<file path="src/rtl/seg_pkg.sv">
// Shared constants and helpers for the multiplexed 7-segment scan driver.
package seg_pkg;

    localparam int CLK_HZ_DEFAULT  = 50_000_000;
    localparam int SLOT_HZ_DEFAULT = 120;
    localparam int CLK_DIV_DEFAULT = (CLK_HZ_DEFAULT + SLOT_HZ_DEFAULT / 2) / SLOT_HZ_DEFAULT;
    localparam int DIV_W_DEFAULT   = 20;

    // Width needed to hold values 0..n-1, never less than one bit.
    function automatic int seg_clog2(input int n);
        int r;
        r = 0;
        while ((1 << r) < n) begin
            r = r + 1;
        end
        return (r < 1) ? 1 : r;
    endfunction

    // Map a logical on/off level onto the physical pin level.
    function automatic logic pol_bit(input logic v, input logic act_low);
        return v ^ act_low;
    endfunction

endpackage

</file>
<file path="src/rtl/seg_scan_mux_prescaler.sv">
// Slot-rate prescaler: counts 0..CLK_DIV-1 while enabled and flags the last count.
module seg_prescaler
    import seg_pkg::*;
#(
    parameter int CLK_DIV = CLK_DIV_DEFAULT,
    parameter int DIV_W   = DIV_W_DEFAULT
) (
    input  logic             clk,
    input  logic             rst,
    input  logic             en,
    output logic [DIV_W-1:0] count,
    output logic             tick
);

    localparam logic [DIV_W-1:0] LAST = DIV_W'(CLK_DIV - 1);

    logic [DIV_W-1:0] count_q;
    logic [DIV_W-1:0] count_d;

    always_comb begin
        count_d = count_q;
        tick    = 1'b0;
        if (en) begin
            if (count_q == LAST) begin
                count_d = '0;
                tick    = 1'b1;
            end else begin
                count_d = count_q + DIV_W'(1);
            end
        end
    end

    always_ff @(posedge clk or posedge rst) begin
        if (rst) begin
            count_q <= '0;
        end else begin
            count_q <= count_d;
        end
    end

    assign count = count_q;

endmodule

</file>
<file path="src/rtl/seg_scan_mux.sv">
// Time-multiplexed 7-segment driver: round-robin digit scan with dead time,
// per-digit blanking, PWM brightness and configurable pin polarity.
module seg_scan_mux
    import seg_pkg::*;
#(
    parameter int NUM_DIGITS    = 4,
    parameter int SEG_W         = 8,
    parameter int CLK_DIV       = CLK_DIV_DEFAULT,
    parameter int DIV_W         = DIV_W_DEFAULT,
    parameter int DEAD_CYC      = 2,
    parameter int BRIGHT_W      = 4,
    parameter int ANODE_ACT_LOW = 0,
    parameter int SEG_ACT_LOW   = 0
) (
    input  logic                                clk,
    input  logic                                rst,
    input  logic                                en,
    input  logic [NUM_DIGITS*SEG_W-1:0]         seg_in,
    input  logic [NUM_DIGITS-1:0]               digit_blank,
    input  logic [BRIGHT_W-1:0]                 brightness,
    output logic [SEG_W-1:0]                    seg,
    output logic [NUM_DIGITS-1:0]               anode,
    output logic [seg_clog2(NUM_DIGITS)-1:0]    digit_idx,
    output logic                                frame_start
);

    localparam int                   IDX_W     = seg_clog2(NUM_DIGITS);
    localparam logic [IDX_W-1:0]     LAST_IDX  = IDX_W'(NUM_DIGITS - 1);
    localparam logic                 A_LOW     = (ANODE_ACT_LOW != 0);
    localparam logic                 S_LOW     = (SEG_ACT_LOW != 0);
    localparam logic [NUM_DIGITS-1:0] ANODE_OFF = A_LOW ? '1 : '0;
    localparam logic [SEG_W-1:0]     SEG_OFF   = S_LOW ? '1 : '0;

    logic [DIV_W-1:0]      pre_count;
    logic                  pre_tick;

    logic [IDX_W-1:0]      idx_q, idx_d;
    logic [BRIGHT_W-1:0]   pwm_q, pwm_d;
    logic                  frame_q, frame_d;
    logic                  on_q, on_d;
    logic [IDX_W-1:0]      shown_q, shown_d;
    logic [NUM_DIGITS-1:0] anode_q, anode_d;
    logic [SEG_W-1:0]      seg_q, seg_d;

    logic [SEG_W-1:0]      sel_seg;
    logic                  blank_sel;
    logic                  bright_ok;
    logic                  past_dead;
    logic                  switch_ok;
    logic                  lit;

    seg_prescaler #(
        .CLK_DIV (CLK_DIV),
        .DIV_W   (DIV_W)
    ) u_prescaler (
        .clk   (clk),
        .rst   (rst),
        .en    (en),
        .count (pre_count),
        .tick  (pre_tick)
    );

    always_comb begin
        idx_d   = idx_q;
        pwm_d   = pwm_q;
        frame_d = 1'b0;

        if (en) begin
            pwm_d = pwm_q + BRIGHT_W'(1);
        end

        if (pre_tick) begin
            idx_d   = (idx_q == LAST_IDX) ? '0 : idx_q + IDX_W'(1);
            frame_d = (idx_q == LAST_IDX);
        end

        sel_seg   = seg_in[int'(idx_q)*SEG_W +: SEG_W];
        blank_sel = digit_blank[int'(idx_q)];
        bright_ok = (pwm_q < brightness) || (&brightness);
        past_dead = (pre_count >= DIV_W'(DEAD_CYC));
        // With no dead time a digit change would swap seg under a lit anode;
        // force one dark cycle whenever the lit digit would change.
        switch_ok = !(on_q && (shown_q != idx_q));

        lit     = en && past_dead && !blank_sel && bright_ok && switch_ok;
        on_d    = lit;
        shown_d = idx_q;

        for (int i = 0; i < NUM_DIGITS; i++) begin
            anode_d[i] = pol_bit(lit && (int'(idx_q) == i), A_LOW);
        end
        for (int j = 0; j < SEG_W; j++) begin
            seg_d[j] = pol_bit(lit && sel_seg[j], S_LOW);
        end
    end

    always_ff @(posedge clk or posedge rst) begin
        if (rst) begin
            idx_q   <= '0;
            pwm_q   <= '0;
            frame_q <= 1'b0;
            on_q    <= 1'b0;
            shown_q <= '0;
            anode_q <= ANODE_OFF;
            seg_q   <= SEG_OFF;
        end else begin
            idx_q   <= idx_d;
            pwm_q   <= pwm_d;
            frame_q <= frame_d;
            on_q    <= on_d;
            shown_q <= shown_d;
            anode_q <= anode_d;
            seg_q   <= seg_d;
        end
    end

    assign seg         = seg_q;
    assign anode       = anode_q;
    assign digit_idx   = idx_q;
    assign frame_start = frame_q;

endmodule
</file>
<file path="config.mk">
export PLATFORM = ihp-sg13g2
export DESIGN_NAME = seg_scan_mux
export DESIGN_NICKNAME = d
export VERILOG_FILES = /design/src/rtl/seg_pkg.sv /design/src/rtl/seg_scan_mux_prescaler.sv /design/src/rtl/seg_scan_mux.sv
export SDC_FILE = /design/constraint.sdc
export NUM_CORES = 1
export LEC_CHECK = 0
export ABC_AREA = 0
export BUFFER_PORTS_ARGS = -buffer_cell sg13g2_buf_2
export CORE_ASPECT_RATIO = 0.5
export CORE_UTILIZATION = 50
export DETAILED_ROUTE_END_ITERATION = 8
export PLACE_DENSITY = 0.86
export SETUP_SLACK_MARGIN = 0.3
export SLEW_MARGIN = 20
export SYNTH_ARGS = -nofsm -noshare
export SYNTH_HDL_FRONTEND = slang
export SYNTH_SLANG_ARGS = --single-unit
</file>
<file path="constraint.sdc">
create_clock -name clk -period 1.5 [get_ports clk]
set_clock_uncertainty 0.15 [all_clocks]
set_input_delay 0.075 -clock clk [delete_from_list [all_inputs] [get_ports clk]]
set_output_delay 0.075 -clock clk [all_outputs]
set_load 0.01 [all_outputs]
</file>
Yosys cells after proc, flatten, opt, wreduce, memory -nomap -nowiden
Cells that the tools add are included.
- flip-flop bits (word level): 42
- latch bits: 0
- bits in writable memories: 0
- bits in read-only memories: 0
- input port bits: 43
- output and inout port bits: 15
- logic and storage cells: 50
- memories: 0
- add/sub/neg operators: 3
- multiply operators: 0
- divide/modulo/power cells: 0
- magnitude comparators: 3
- equality and inequality tests: 6
- shifts and indexed selects: 1
- multiplexer cells: 7
- bitwise logic cells: 0
- reductions and logical operators: 22
- operators with widths (cell ; number):
    $shiftx A32 B6 Y8 ; 1
    $add A20 B1 Y20 const B ; 1
    $eq A20 B19 Y1 const B ; 1
    $ge A20 B2 Y1 const B ; 1
    $mux W20 ; 1
    $logic_and A1 B1 Y1 ; 17
    $eq A2 B2 Y1 const B ; 3
    $add A4 B1 Y4 const B ; 1
    $lt A4 B4 Y1 ; 1
    $mux W1 ; 4
    $reduce_and A4 Y1 ; 1
    $lt A2 B3 Y1 const B ; 1
    $add A2 B1 Y2 const B ; 1
    $bmux W1 S2 ; 1
    $eq A2 B1 Y1 const B ; 1
    $logic_not A1 Y1 ; 2
    $logic_not A2 Y1 ; 1
    $mux W2 ; 1
    $ne A2 B2 Y1 ; 1
    $logic_or A1 B1 Y1 ; 1

Logic depth before layout (Yosys ltp)
Gate-level depths: netlist of the first run.
- depth in word-level cells: 7
- depth in mapped cells: 7
- mapped depth without buffers: 5

Cells and area by module
From an unflattened synthesis of the first run, not the netlist that was laid out.
- cells, all modules: 206
- area total of the unflattened synthesis: 4111.4 um^2
- modules (own cells, without submodules) (module ; instances ; cells each ; area an instance (um^2) ; sequential area each (um^2)):
    seg_scan_mux ; 1 ; 101 ; 2288.0 ; 1077.8
    seg_prescaler ; 1 ; 105 ; 1823.5 ; 979.8

Worst setup path after synthesis of the first run
OpenSTA, ideal clock, no wires.
- path type: reg-to-reg
- from: register idx_q[0], in the netlist digit_idx[0]
- to: register anode_q[0], in the netlist anode[0]
- library setup time: 141 ps
- data arrival time: 1021 ps
- data required time: 1209 ps
- slack: 189 ps
- stages on the path, launching flop included: 7
- buffers on the path: 2
- clock period less this slack: 1311 ps
- path through: dfrbpq_1 buf_2 mux4_1 a21oi_1 nand3_1 buf_4 nor4_1
- cells in the longest elaborated chain, start to end: 7
- elaborated cells between the ends (all ways): 11
- those cells by class: eq/ne (1); mux (2); reduce/logical (8)
- ends and longest elaborated chain (element ; RTL line ; text):
    from (decl) ; seg_scan_mux.sv:37 ; logic [IDX_W-1:0] idx_q, idx_d;
    from (signal assigned) ; seg_scan_mux.sv:107 ; idx_q <= idx_d;
    $bmux W1 S2 ; seg_scan_mux.sv:78 ; blank_sel = digit_blank[int'(idx_q)];
    $mux W1 (not written as such) ; seg_scan_mux.sv:78 ;
    $logic_not A1 Y1 ; seg_scan_mux.sv:85 ; lit = en && past_dead && !blank_sel && bright_ok && switch_ok;
    $logic_and A1 B1 Y1 (3 in a row) ; seg_scan_mux.sv:85 ;
    $logic_and A1 B1 Y1 * ; seg_scan_mux.sv:90 ; anode_d[i] = pol_bit(lit && (int'(idx_q) == i), A_LOW);
    net anode_d[0] ; seg_scan_mux.sv:42 ; logic [NUM_DIGITS-1:0] anode_q, anode_d;
    to (signal assigned) ; seg_scan_mux.sv:112 ; anode_q <= anode_d;
    to (decl) ; seg_scan_mux.sv:42 ;
The timed path passes the listed nets; every way through them passes the cells marked *. The select of a mux whose other input is x is not followed.
A chain may end at the register's enable or synchronous reset.

Final worst setup path of the first run
- from: register u_prescaler.count_q[16], in the netlist u_prescaler.count[16]
- to: register anode_q[0], in the netlist anode[0]
- cells in the longest elaborated chain, start to end: 6
- ends and longest elaborated chain (element ; RTL line ; text):
    from (decl) ; seg_scan_mux_prescaler.sv:17 ; logic [DIV_W-1:0] count_q;
    from (signal assigned) ; seg_scan_mux_prescaler.sv:37 ; count_q <= count_d;
    $ge A20 B2 Y1 ; seg_scan_mux.sv:80 ; past_dead = (pre_count >= DIV_W'(DEAD_CYC));
    $logic_and A1 B1 Y1 (4 in a row) ; seg_scan_mux.sv:85 ;
    $logic_and A1 B1 Y1 ; seg_scan_mux.sv:90 ;
    net anode_d[0] ; seg_scan_mux.sv:42 ;
The timed path passes the listed nets, and every way through them passes these cells.

==> qor.yml, run 1 <==
run_status:
  status: "finished, final reports clean"
global_route:
  antenna_found_initial: 0
  grt_usage: 0.0789
  grt.overflow.total: 0
  grt_max_degree: 9
  grt_pass1_wl_mm: 13.4
  grt_pass1_vias: 1894
finish:
  drive_gt1_frac: 0.385
  area_growth_pct: 33.6
  final_util: 0.690
  post-route-cell-area_um2: 5170
  nets: 360
  antennaDiodeCount: 0
detailed_routing:
  wl_metal2_mm: 5.13
  routed_wirelength_mm: 9.99
  route.detailed.drc: 0
  drtIter0Drc: 247
  metal4WireLength_um: 938
  drtPass1Iterations: 4
  via_per_inst: 6.78
  num_vias: 2182
  detail-route-antenna-nets: 0
  wl_metal3_mm: 3.92
  drt-wirelength-per-cell_um: 31.0
cts:
  cts-root-buf: "buf_4"
  cts.path.max_buffers: 2
  cts_buffers: 9
  clk_pin_slew_ns: 0.04
  cts_tree: "done"
  insertion_delay_ns: 0.23
  cts.sinks: 42
  cts_max_level: 3
synth:
  yosysTopAreaCellShare: 0.532
  yosysTopAreaCell: "dfrbpq_1"
  yosysWarningCount: 1
  synth_seq_area_share: 0.532
  yosysUniqueCellTypes: 29
  ys.flop_type: "dfrbpq_1"
  syn_inst: 194
  avgSynthCellArea_um2: 19.9
  synth_area_leaders: "dfrbpq_1 (53%), mux4_1 (8.9%), xnor2_1 (6.0%), nor4_2 (2.8%), inv_1 (2.5%)"
  netlist_area_um2: 3870
  synth_most_common_cell: "dfrbpq_1"
  synth-seq-cells: 42
  synth_fp_nets: 237
  synthTopCellsByCount: "dfrbpq_1 (42), inv_1 (18), xnor2_1 (16)"
job:
  maxCapViolations: 0
sta:
  max_slew_margin: 0.898
  drv_fanout: 0
  rsz0062_at_grt: "true"
  drv_slew: 0
  final-hold-violation-count: 0
  worst_hold_slack_ns: 0.0359
  period_needed_ns: 1.45
  tightest_slew_ns: 0.256
  finalSetupViolCount: 0
  fin_ws_ns: 0.0451
  fmax_ghz: 0.687
  final.period_utilization: 0.970
setup_path:
  worstSetupPathType: "reg -> reg"
  cp.arrival_ns: 1.40
  startpoint_type: "flop"
  worstPathMaxFanout: 5
  critPathMaxStageDelay_ns: 0.25
  end_kind: "flop"
  crit_family: "simple AND/OR/NAND/NOR gates"
  cpMaxStageDelayCell: "or4_2"
  cp.required_ns: 1.45
  crit_chain: "nor4_2 -> nand4_1 -> or4_2 -> nand3_1 -> buf_1 -> buf_1 -> nor4_2"
  r2r_slack_ns: 0.05
  critPathBufInv: 2
  ff2ff_path_depth: 7
  cp.depth: 7
power_and_ir_drop:
  seq_power_share: 0.619
  p_per_area_nw_per_um2: 578
  swShare: 0.225
  p_leak_nw: 193
  clkPwrFrac: 0.169
  peakVddDrop_mv: 12.3
  internal_power_mw: 2.32
  switchingPower_mw: 0.671
  comb_power_share: 0.212
floorplanning:
  start_util: 0.516
  fp.dieW_um: 159
  die_y_um: 97.2
  n_tap_cell: 0
  rows: 16
  die-area_um2: 15500
  num_io_pins: 58
  core_um2: 7490
placed_design:
  placed_cell_area_um2: 4480
  gp_congestion: 0.596
  pre_cts_slack_ns: 0.0538
  io_buffer_count: 57
  detailed_place_hpwl_mm: 5.90
hold_path:
  hold_path_class: "in -> reg"
  min_delay_path_depth: 4
## metrics by stage
step / std cells / setup TNS [ns] / power, mW
after floorplan: 194 / 0 / 2.10
after global placement: 261 / 0 / 2.26
after detailed placement: 261 / 0 / 2.29
after CTS: 300 / 0 / 2.83
after global routing: 322 / -0.0397 / 3.07
final: 322 / 0 / 2.99
## layout make-up
class                           instances  area (µm²)
Clock buffer                           10         138
Multi-Input combinational cell        127        1740
Inverter                               18        98.0
Sequential cell                        42        2090
Fill cell                             278        2320
Clock inverter                          6        32.7
Timing Repair Buffer                  119        1070
## cell families after synthesis
kind of cell,share of synthesized area
flip-flops,0.532
buffers and inverters,0.0413
multiplexers,0.107
AO/OA/AOI/OAI,0.0352
XOR/XNOR,0.0788
AND/OR/NAND/NOR,0.205
## worst reg2reg max path, stage delays in order, from the launching register on
cell and delay, ns:
dfrbpq_2 0.21, nor4_2 0.18, nand4_1 0.18, or4_2 0.25, nand3_1 0.12, buf_1 0.11
buf_1 0.09, nor4_2 0.05
## flip-flops by register name (all words and copies together) (netlist names)
name               flops
anode                  4
digit_idx              2
frame_start            1
on_q                   1
pwm_q                  4
seg                    8
shown_q                2
u_prescaler.count     20
## layer usage
metal | part of all wire | vias up | global-route usage
Metal5 | 0.00030 | - | 0
Metal4 | 0.094 | 2 | 0.00582
Metal3 | 0.39 | 150 | 0.104
Metal2 | 0.51 | 1061 | 0.225
Metal1 | - | 969 | -
## what timing repair did
action / CTS / global route
pin swaps: 16 / 19
endpoints found under the hold margin: 4 / 1
setup buffers: 22 / 21
gates resized for setup: 23 / 19
hold buffers: 1 / 1
setup endpoints to repair: 33 / 34
## placed cells by master, fill, tap and decap left out, drive strengths merged, types with 2 or more instances in the layout
cell type	instances
and2	6
mux4	9
nor2b	2
xnor2	16
or2	4
inv	24
nand2	12
nand4	7
xor2	5
nand3	8
mux2	4
nor4	13
buf	127
nor2	12
a21oi	7
dfrbpq	42
and3	2
o21ai	5
nor3	10
## power groups by stage
stage | registers, mW | logic [mW] | clock network (mW)
after floorplan | 1.85 | 0.251 | 0
after global placement | 1.86 | 0.398 | 0
after detailed placement | 1.88 | 0.415 | 0
after CTS | 1.86 | 0.473 | 0.496
after global routing | 1.86 | 0.671 | 0.545
final | 1.85 | 0.633 | 0.504
## final timing paths
path	from	end
worst min register to register	u_prescaler.count[19]$_DFFE_PP0P_	u_prescaler.count[19]$_DFFE_PP0P_
min in group asynchronous	rst	on_q$_DFF_PP0_
worst max register to register	u_prescaler.count[16]$_DFFE_PP0P_	anode[0]$_DFF_PP0_
max in group asynchronous	rst	u_prescaler.count[10]$_DFFE_PP0P_
worst min-delay path	seg_in[2]	seg[2]$_DFF_PP0_
worst max-delay path	u_prescaler.count[16]$_DFFE_PP0P_	anode[0]$_DFF_PP0_
No activity file was read; power rests on OpenSTA's default activity.
==> run 2, diff against run 1 <==
==> constraint.sdc (replaced) <==
create_clock -name clk -period 1.5 [get_ports clk]
set_clock_uncertainty 0.15 [all_clocks]
set_input_delay 0.375 -clock clk [delete_from_list [all_inputs] [get_ports clk]]
set_output_delay 0.375 -clock clk [all_outputs]
set_load 0.01 [all_outputs]
==> run 2 against run 1 <==
  * Worst hold slack better by 0.11 ns
  * First-iteration DRC count down 8.1%
  * Non-clock buffer count up 2
  * Register-to-register slack better by 0.097 ns
  * Sequential power about the same
  * Global-route usage up 0.058 points
  * Power down 3.1%
  * Worst setup slack better by 0.097 ns
  * Count of clock-buffer cells in the layout down 1
  * Largest cell class unchanged
  * Combinational power down 16%
  * Final cell count up 0.31%
==> qor.yml, run 2 (synthesized netlist as in run 1, its figures left out) <==
cts:
  ctsHoldBuffers: 0  # -1
  cts.path.max_buffers: 2  # unchanged
  cts_tree: "done"
  cts_max_level: 3  # unchanged
  cts_buffers: 9  # unchanged
  insertion_delay_ns: 0.23  # about the same
  cts-root-buf: "buf_4"
  cts.sinks: 42  # unchanged
  clk_pin_slew_ns: 0.04  # about the same
finish:
  final_util: 0.697  # +0.00727
  area_growth_pct: 35.1
  layout_common_cells: "buf_2 (74), buf_1 (42), inv_1 (23), dfrbpq_1 (23), dfrbpq_2 (19)"
  drive_gt1_frac: 0.418  # +0.0329
  nets: 362  # +0.56%
  post-route-cell-area_um2: 5220  # +1.1%
  largest_register_ffs: 20  # unchanged
  final_cells: 323  # +0.31%
  antennaDiodeCount: 0  # unchanged
  final_common_cell: "buf_2"
detailed_routing:
  drtPass1Iterations: 4  # unchanged
  routed_wirelength_mm: 9.53  # -4.6%
  detail-route-antenna-nets: 0  # unchanged
  wl_metal3_mm: 3.68  # -6.0%
  via_per_inst: 6.49  # -4.2%
  wl_metal2_mm: 4.94  # -3.7%
  drtIter0Drc: 227  # -8.1%
  metal4WireLength_um: 906  # -3.4%
  num_vias: 2096  # -3.9%
  route.detailed.drc: 0  # unchanged
  drt-wirelength-per-cell_um: 29.5  # -4.9%
floorplanning:
  die-area_um2: 15500  # unchanged
  start_util: 0.516  # unchanged
  fp.dieW_um: 159  # unchanged
  rows: 16  # unchanged
  num_io_pins: 58  # unchanged
  core_um2: 7490  # unchanged
  die_y_um: 97.2  # unchanged
  n_tap_cell: 0  # unchanged
sta:
  tightest_slew_ns: 0.248  # -0.00810 ns
  fin_ws_ns: 0.142  # +0.0966 ns
  rsz0062_at_grt: "true"
  tns_ns: 0  # unchanged
  fmax_ghz: 0.736  # +7.1%
  max_slew_margin: 0.901  # +0.00323
  finalSetupViolCount: 0  # unchanged
  final-hold-violation-count: 0  # unchanged
  drv_slew: 0  # unchanged
  final.period_utilization: 0.906  # -0.0644
  drv_fanout: 0  # unchanged
  period_needed_ns: 1.36  # -0.0966 ns
  worst_hold_slack_ns: 0.141  # +0.106 ns
setup_path:
  crit_family: "simple AND/OR/NAND/NOR gates"
  crit_chain: "nand4_1 -> or2_1 -> nor3_2 -> buf_2 -> buf_2 -> xor2_1"
  critPathBufInv: 2  # unchanged
  cpMaxStageDelayCell: "dfrbpq_2"
  worstPathMaxFanout: 5  # unchanged
  critPathMaxStageDelay_ns: 0.22  # -0.03 ns
  startpoint_type: "flop"
  cp.required_ns: 1.45  # about the same
  r2r_slack_ns: 0.14  # +0.10 ns
  cp.arrival_ns: 1.31  # -0.09 ns
  worstSetupPathType: "reg -> reg"
  crit_top_cell: "buf_2"
  end_kind: "flop"
global_route:
  grt_pass1_vias: 1925  # +1.6%
  grt.overflow.total: 0  # unchanged
  grt_usage: 0.0794  # +0.000581
  antenna_found_initial: 0  # unchanged
  grt_pass1_wl_mm: 13.8  # +2.6%
  grt_max_degree: 9  # unchanged
placed_design:
  gp_congestion: 0.585  # -1.9%
  pre_cts_slack_ns: 0.0322  # -0.0217 ns
  detailed_place_hpwl_mm: 6.15  # +4.2%
  dp_cells: 268  # +2.7%
  io_buffer_count: 57  # unchanged
  placed_cell_area_um2: 4530  # +1.1%
power_and_ir_drop:
  peakVddDrop_mv: 8.99  # -27%
  p_leak_nw: 190  # -1.7%
  p_per_area_nw_per_um2: 554  # -4.2%
  p_total_mw: 2.89  # -3.1%
job:
  maxCapViolations: 0  # unchanged
run_status:
  status: "finished, final reports clean"
hold_path:
  hold_path_class: "reg -> reg"
run 2: worst paths after layout:
path / cells after the start / from / endpoint
worst max register to register: 6 / u_prescaler.count[0]$_DFFE_PP0P_ / u_prescaler.count[15]$_DFFE_PP0P_
worst min-delay path: 1 / pwm_q[3]$_DFFE_PP0P_ / pwm_q[3]$_DFFE_PP0P_
max in group asynchronous: 4 / rst / shown_q[0]$_DFF_PP0_
worst max-delay path: 6 / u_prescaler.count[0]$_DFFE_PP0P_ / u_prescaler.count[15]$_DFFE_PP0P_
min in group asynchronous: 2 / rst / on_q$_DFF_PP0_
worst min register to register: 1 / pwm_q[3]$_DFFE_PP0P_ / pwm_q[3]$_DFFE_PP0P_
run 2: area by class of cell:
cell class,instances,area [µm²]
clock buffer,9,131
clock inverter,6,32.7
fill,274,2270
inverter,18,99.8
multi-input combinational,127,1790
sequential,42,2090
timing repair buffer,121,1080
run 2: where the power goes:
part           internal, mW  switching, mW
registers              1.75          0.117
logic                 0.261          0.272
clock network         0.232          0.256
run 2: what timing repair did:
action                                  4_1_cts  5_1_grt
pin swaps                                    21       21
gates cloned                                  0        0
resized for setup                            36       17
setup buffers                                24       16
endpoints found under the setup margin       35       35
endpoints found under the hold margin         0        0
run 2: per-layer routing:
metal / share of wire / GRT usage / up-vias
Metal1: - / - / 983
Metal2: 0.52 / 0.222 / 967
Metal3: 0.39 / 0.111 / 144
Metal4: 0.095 / 0.00245 / 2
Metal5: 0.00042 / 0 / -
run 2: worst register-to-register path: stages (launching register included):
cell	delay, ns
dfrbpq_2	0.22
nand4_1	0.21
or2_1	0.20
nor3_2	0.16
buf_2	0.12
buf_2	0.07
xor2_1	0.10
==> run 3, diff against run 2 <==
--- a/config.mk
+++ b/config.mk
@@ -10,9 +10,10 @@
 export CORE_ASPECT_RATIO = 0.5
 export CORE_UTILIZATION = 50
 export DETAILED_ROUTE_END_ITERATION = 8
-export PLACE_DENSITY = 0.86
+export PLACE_DENSITY = 0.85
 export SETUP_SLACK_MARGIN = 0.3
 export SLEW_MARGIN = 20
 export SYNTH_ARGS = -nofsm -noshare
 export SYNTH_HDL_FRONTEND = slang
+export SYNTH_HIERARCHICAL = 1
 export SYNTH_SLANG_ARGS = --single-unit
==> run 3 against run 2 <==
  * Worst hold slack improved by 0.031 ns
  * Register-to-register slack about the same
  * Sequential cell count unchanged
  * Synthesized area up 6.3%
  * Critical path type unchanged
  * Highest routed layer unchanged
  * Largest cell class unchanged
  * Worst setup slack improved by 0.015 ns
  * Sequential share of layout area decreased by 2.4 points
==> qor.yml, run 3 <==
finish:
  antennaDiodeCount: 0  # unchanged
  layout_common_cells: "buf_2 (70), buf_1 (39), nor4_2 (25), dfrbpq_1 (22), nand2_1 (21)"
  post-route-cell-area_um2: 5560  # +6.5%
  drive_gt1_frac: 0.436  # +0.0179
  final_common_cell: "buf_2"
  fillerInstances: 295  # +7.7%
  area_growth_pct: 35.2
  nets: 373  # +3.0%
  largest_register_ffs: 20  # unchanged
floorplanning:
  n_tap_cell: 0  # unchanged
  fp.dieW_um: 163  # +2.4%
  rows: 16  # unchanged
  start_util: 0.532  # +0.0162
  num_io_pins: 58  # unchanged
  core_um2: 7720  # +3.1%
  die-area_um2: 16200  # +4.5%
  die_y_um: 99.1  # +2.0%
power_and_ir_drop:
  p_total_mw: 3.03  # +4.9%
  p_per_area_nw_per_um2: 546  # -1.5%
  p_leak_nw: 185  # -2.7%
  peakVddDrop_mv: 8.97  # -0.22%
synth:
  ys.flop_type: "dfrbpq_1"
  synth_area_leaders: "dfrbpq_1 (50%), mux4_1 (8.3%), nor4_2 (6.4%), xnor2_1 (4.6%), nand2_1 (3.9%)"
  syn_inst: 206  # +6.2%
  synth_most_common_cell: "dfrbpq_1"
  synth_seq_area_share: 0.500  # -0.0317
  synthTopCellsByCount: "dfrbpq_1 (42), nand2_1 (22), nor4_1 (13), xnor2_1 (13)"
  netlist_area_um2: 4110  # +6.3%
  yosysTopAreaCell: "dfrbpq_1"
  synth_fp_nets: 249  # +5.1%
  yosysUniqueCellTypes: 28  # -3.4%
  yosysTopAreaCellShare: 0.500  # -0.0317
  yosysWarningCount: 4  # +3
  avgSynthCellArea_um2: 20.0  # +0.14%
  synth-seq-cells: 42  # unchanged
sta:
  drv_slew: 0  # unchanged
  worst_hold_slack_ns: 0.173  # +0.0314 ns
  rsz0062_at_grt: "true"
  drv_fanout: 0  # unchanged
  period_needed_ns: 1.34  # -0.0147 ns
  max_slew_margin: 0.904  # +0.00303
  tightest_slew_ns: 0.240  # -0.00760 ns
  finalSetupViolCount: 0  # unchanged
  final-hold-violation-count: 0  # unchanged
  final.period_utilization: 0.896  # -0.00980
  fmax_ghz: 0.744  # +1.1%
  fin_ws_ns: 0.156  # +0.0147 ns
  tns_ns: 0  # unchanged
cts:
  insertion_delay_ns: 0.23  # about the same
  cts_max_level: 3  # unchanged
  cts.sinks: 42  # unchanged
  cts_buffers: 9  # unchanged
  clk_pin_slew_ns: 0.04  # about the same
  cts.path.max_buffers: 2  # unchanged
  cts-root-buf: "buf_4"
  ctsHoldBuffers: 0  # unchanged
  cts_tree: "done"
detailed_routing:
  drtPass1Iterations: 4  # unchanged
  via_per_inst: 7.00  # +7.9%
  detail-route-antenna-nets: 0  # unchanged
  wl_metal2_mm: 6.09  # +23%
  route.detailed.drc: 0  # unchanged
  top_layer: "Metal5"
  routed_wirelength_mm: 11.2  # +17%
  num_vias: 2345  # +12%
  drtIter0Drc: 277  # +22%
  metal4WireLength_mm: 1.25  # +38%
  wl_metal3_mm: 3.80  # +3.2%
  drt-wirelength-per-cell_um: 33.3  # +13%
placed_design:
  gp_congestion: 0.441  # -25%
  pre_cts_slack_ns: -0.0518  # -0.0840 ns
  io_buffer_count: 57  # unchanged
  placed_cell_area_um2: 4720  # +4.2%
  detailed_place_hpwl_mm: 6.44  # +4.7%
setup_path:
  regToRegStartpoint: "u_prescaler/count[5]$_DFFE_PP0P_"
  crit_chain: "buf_8 -> nor4_2 -> nand4_1 -> nor4_2 -> buf_4 -> nor4_2"
  worstPathMaxFanout: 7  # +2
  cpMaxStageDelayCell: "nor4_2"
  crit_family: "simple AND/OR/NAND/NOR gates"
  end_kind: "flop"
  critPathBufInv: 2  # unchanged
  r2r_end: "seg[1]$_DFF_PP0_"
  cp.arrival_ns: 1.31  # about the same
  startpoint_type: "flop"
  r2r_slack_ns: 0.16  # about the same
  worstSetupPathType: "reg -> reg"
  ff2ff_path_depth: 6  # unchanged
  crit_top_cell: "nor4_2"
  critPathMaxStageDelay_ns: 0.23  # about the same
  cp.required_ns: 1.46  # about the same
run_status:
  status: "finished, final reports clean"
hold_path:
  min_to: "u_prescaler/count[10]$_DFFE_PP0P_"
  min-delay-start: "u_prescaler/count[10]$_DFFE_PP0P_"
  hold_path_class: "reg -> reg"
  min_delay_path_depth: 1  # unchanged
global_route:
  grt_pass1_wl_mm: 14.4  # +4.2%
  grt_pass1_vias: 2057  # +6.9%
  grt.overflow.total: 0  # unchanged
  grt_max_degree: 9  # unchanged
  grt_usage: 0.0817  # +0.00223
  antenna_found_initial: 0  # unchanged
job:
  maxCapViolations: 0  # unchanged
run 3: per-stage QoR:
| step | utilization | cells |
|---|---|---|
| floorplan | - | 206 |
| global placement | 0.611 | 282 |
| detailed placement | 0.611 | 282 |
| CTS | 0.687 | 314 |
| global route | 0.720 | 335 |
| finish | 0.720 | 335 |
run 3: worst register-to-register path, stage delays in order, from the launching register on:
cell      delay [ns]
dfrbpq_2        0.21
buf_8           0.09
nor4_2          0.13
nand4_1         0.17
nor4_2          0.23
buf_4           0.19
nor4_2          0.05
run 3: logic make-up (layout without fill, tap and decap cells):
logic type / after synthesis / in the layout / share of synthesized area
mux: 9 / 9 / 0.0834
compound gates: 14 / 14 / 0.0322
flops: 42 / 42 / 0.500
buf+inv: 18 / 147 / 0.0450
simple gates: 101 / 101 / 0.261
xor+xnor: 22 / 22 / 0.0777
run 3: power breakdown:
| group | switching (mW) | internal [mW] |
|---|---|---|
| Combinational | 0.325 | 0.345 |
| Sequential | 0.114 | 1.75 |
| Clock | 0.265 | 0.240 |
run 3: worst max-delay path by stage:
stage	from	end	cells past startpoint
floorplan	u_prescaler/count[1]$_DFFE_PP0P_	digit_idx[1]$_DFFE_PP0P_	5
detailed placement	brightness[2]	seg[0]$_DFF_PP0_	6
global route	u_prescaler/count[5]$_DFFE_PP0P_	seg[1]$_DFF_PP0_	6
CTS	u_prescaler/count[5]$_DFFE_PP0P_	digit_idx[0]$_DFFE_PP0P_	5
finish	u_prescaler/count[5]$_DFFE_PP0P_	seg[1]$_DFF_PP0_	6
global placement	brightness[2]	anode[2]$_DFF_PP0_	6
run 3: final cells by class:
cell class	instances	area [µm²]	share of cell area
clock buffer	10	138	0.0248
timing repair buffer	122	1200	0.216
multi-input combinational	146	2050	0.368
inverter	9	49.0	0.00881
clock inverter	6	32.7	0.00587
sequential	42	2090	0.377
run 3: layer usage:
layer | up-vias | track usage
Metal1 | 1044 | -
Metal2 | 1129 | 0.242
Metal3 | 170 | 0.0987
Metal4 | 2 | 0.00712
Metal5 | - | 0
run 3: what timing repair did:
| item | CTS | global route |
|---|---|---|
| pin swaps | 22 | 26 |
| setup endpoints to repair | 35 | 37 |
| setup buffers | 16 | 21 |
| gates resized for setup | 53 | 14 |
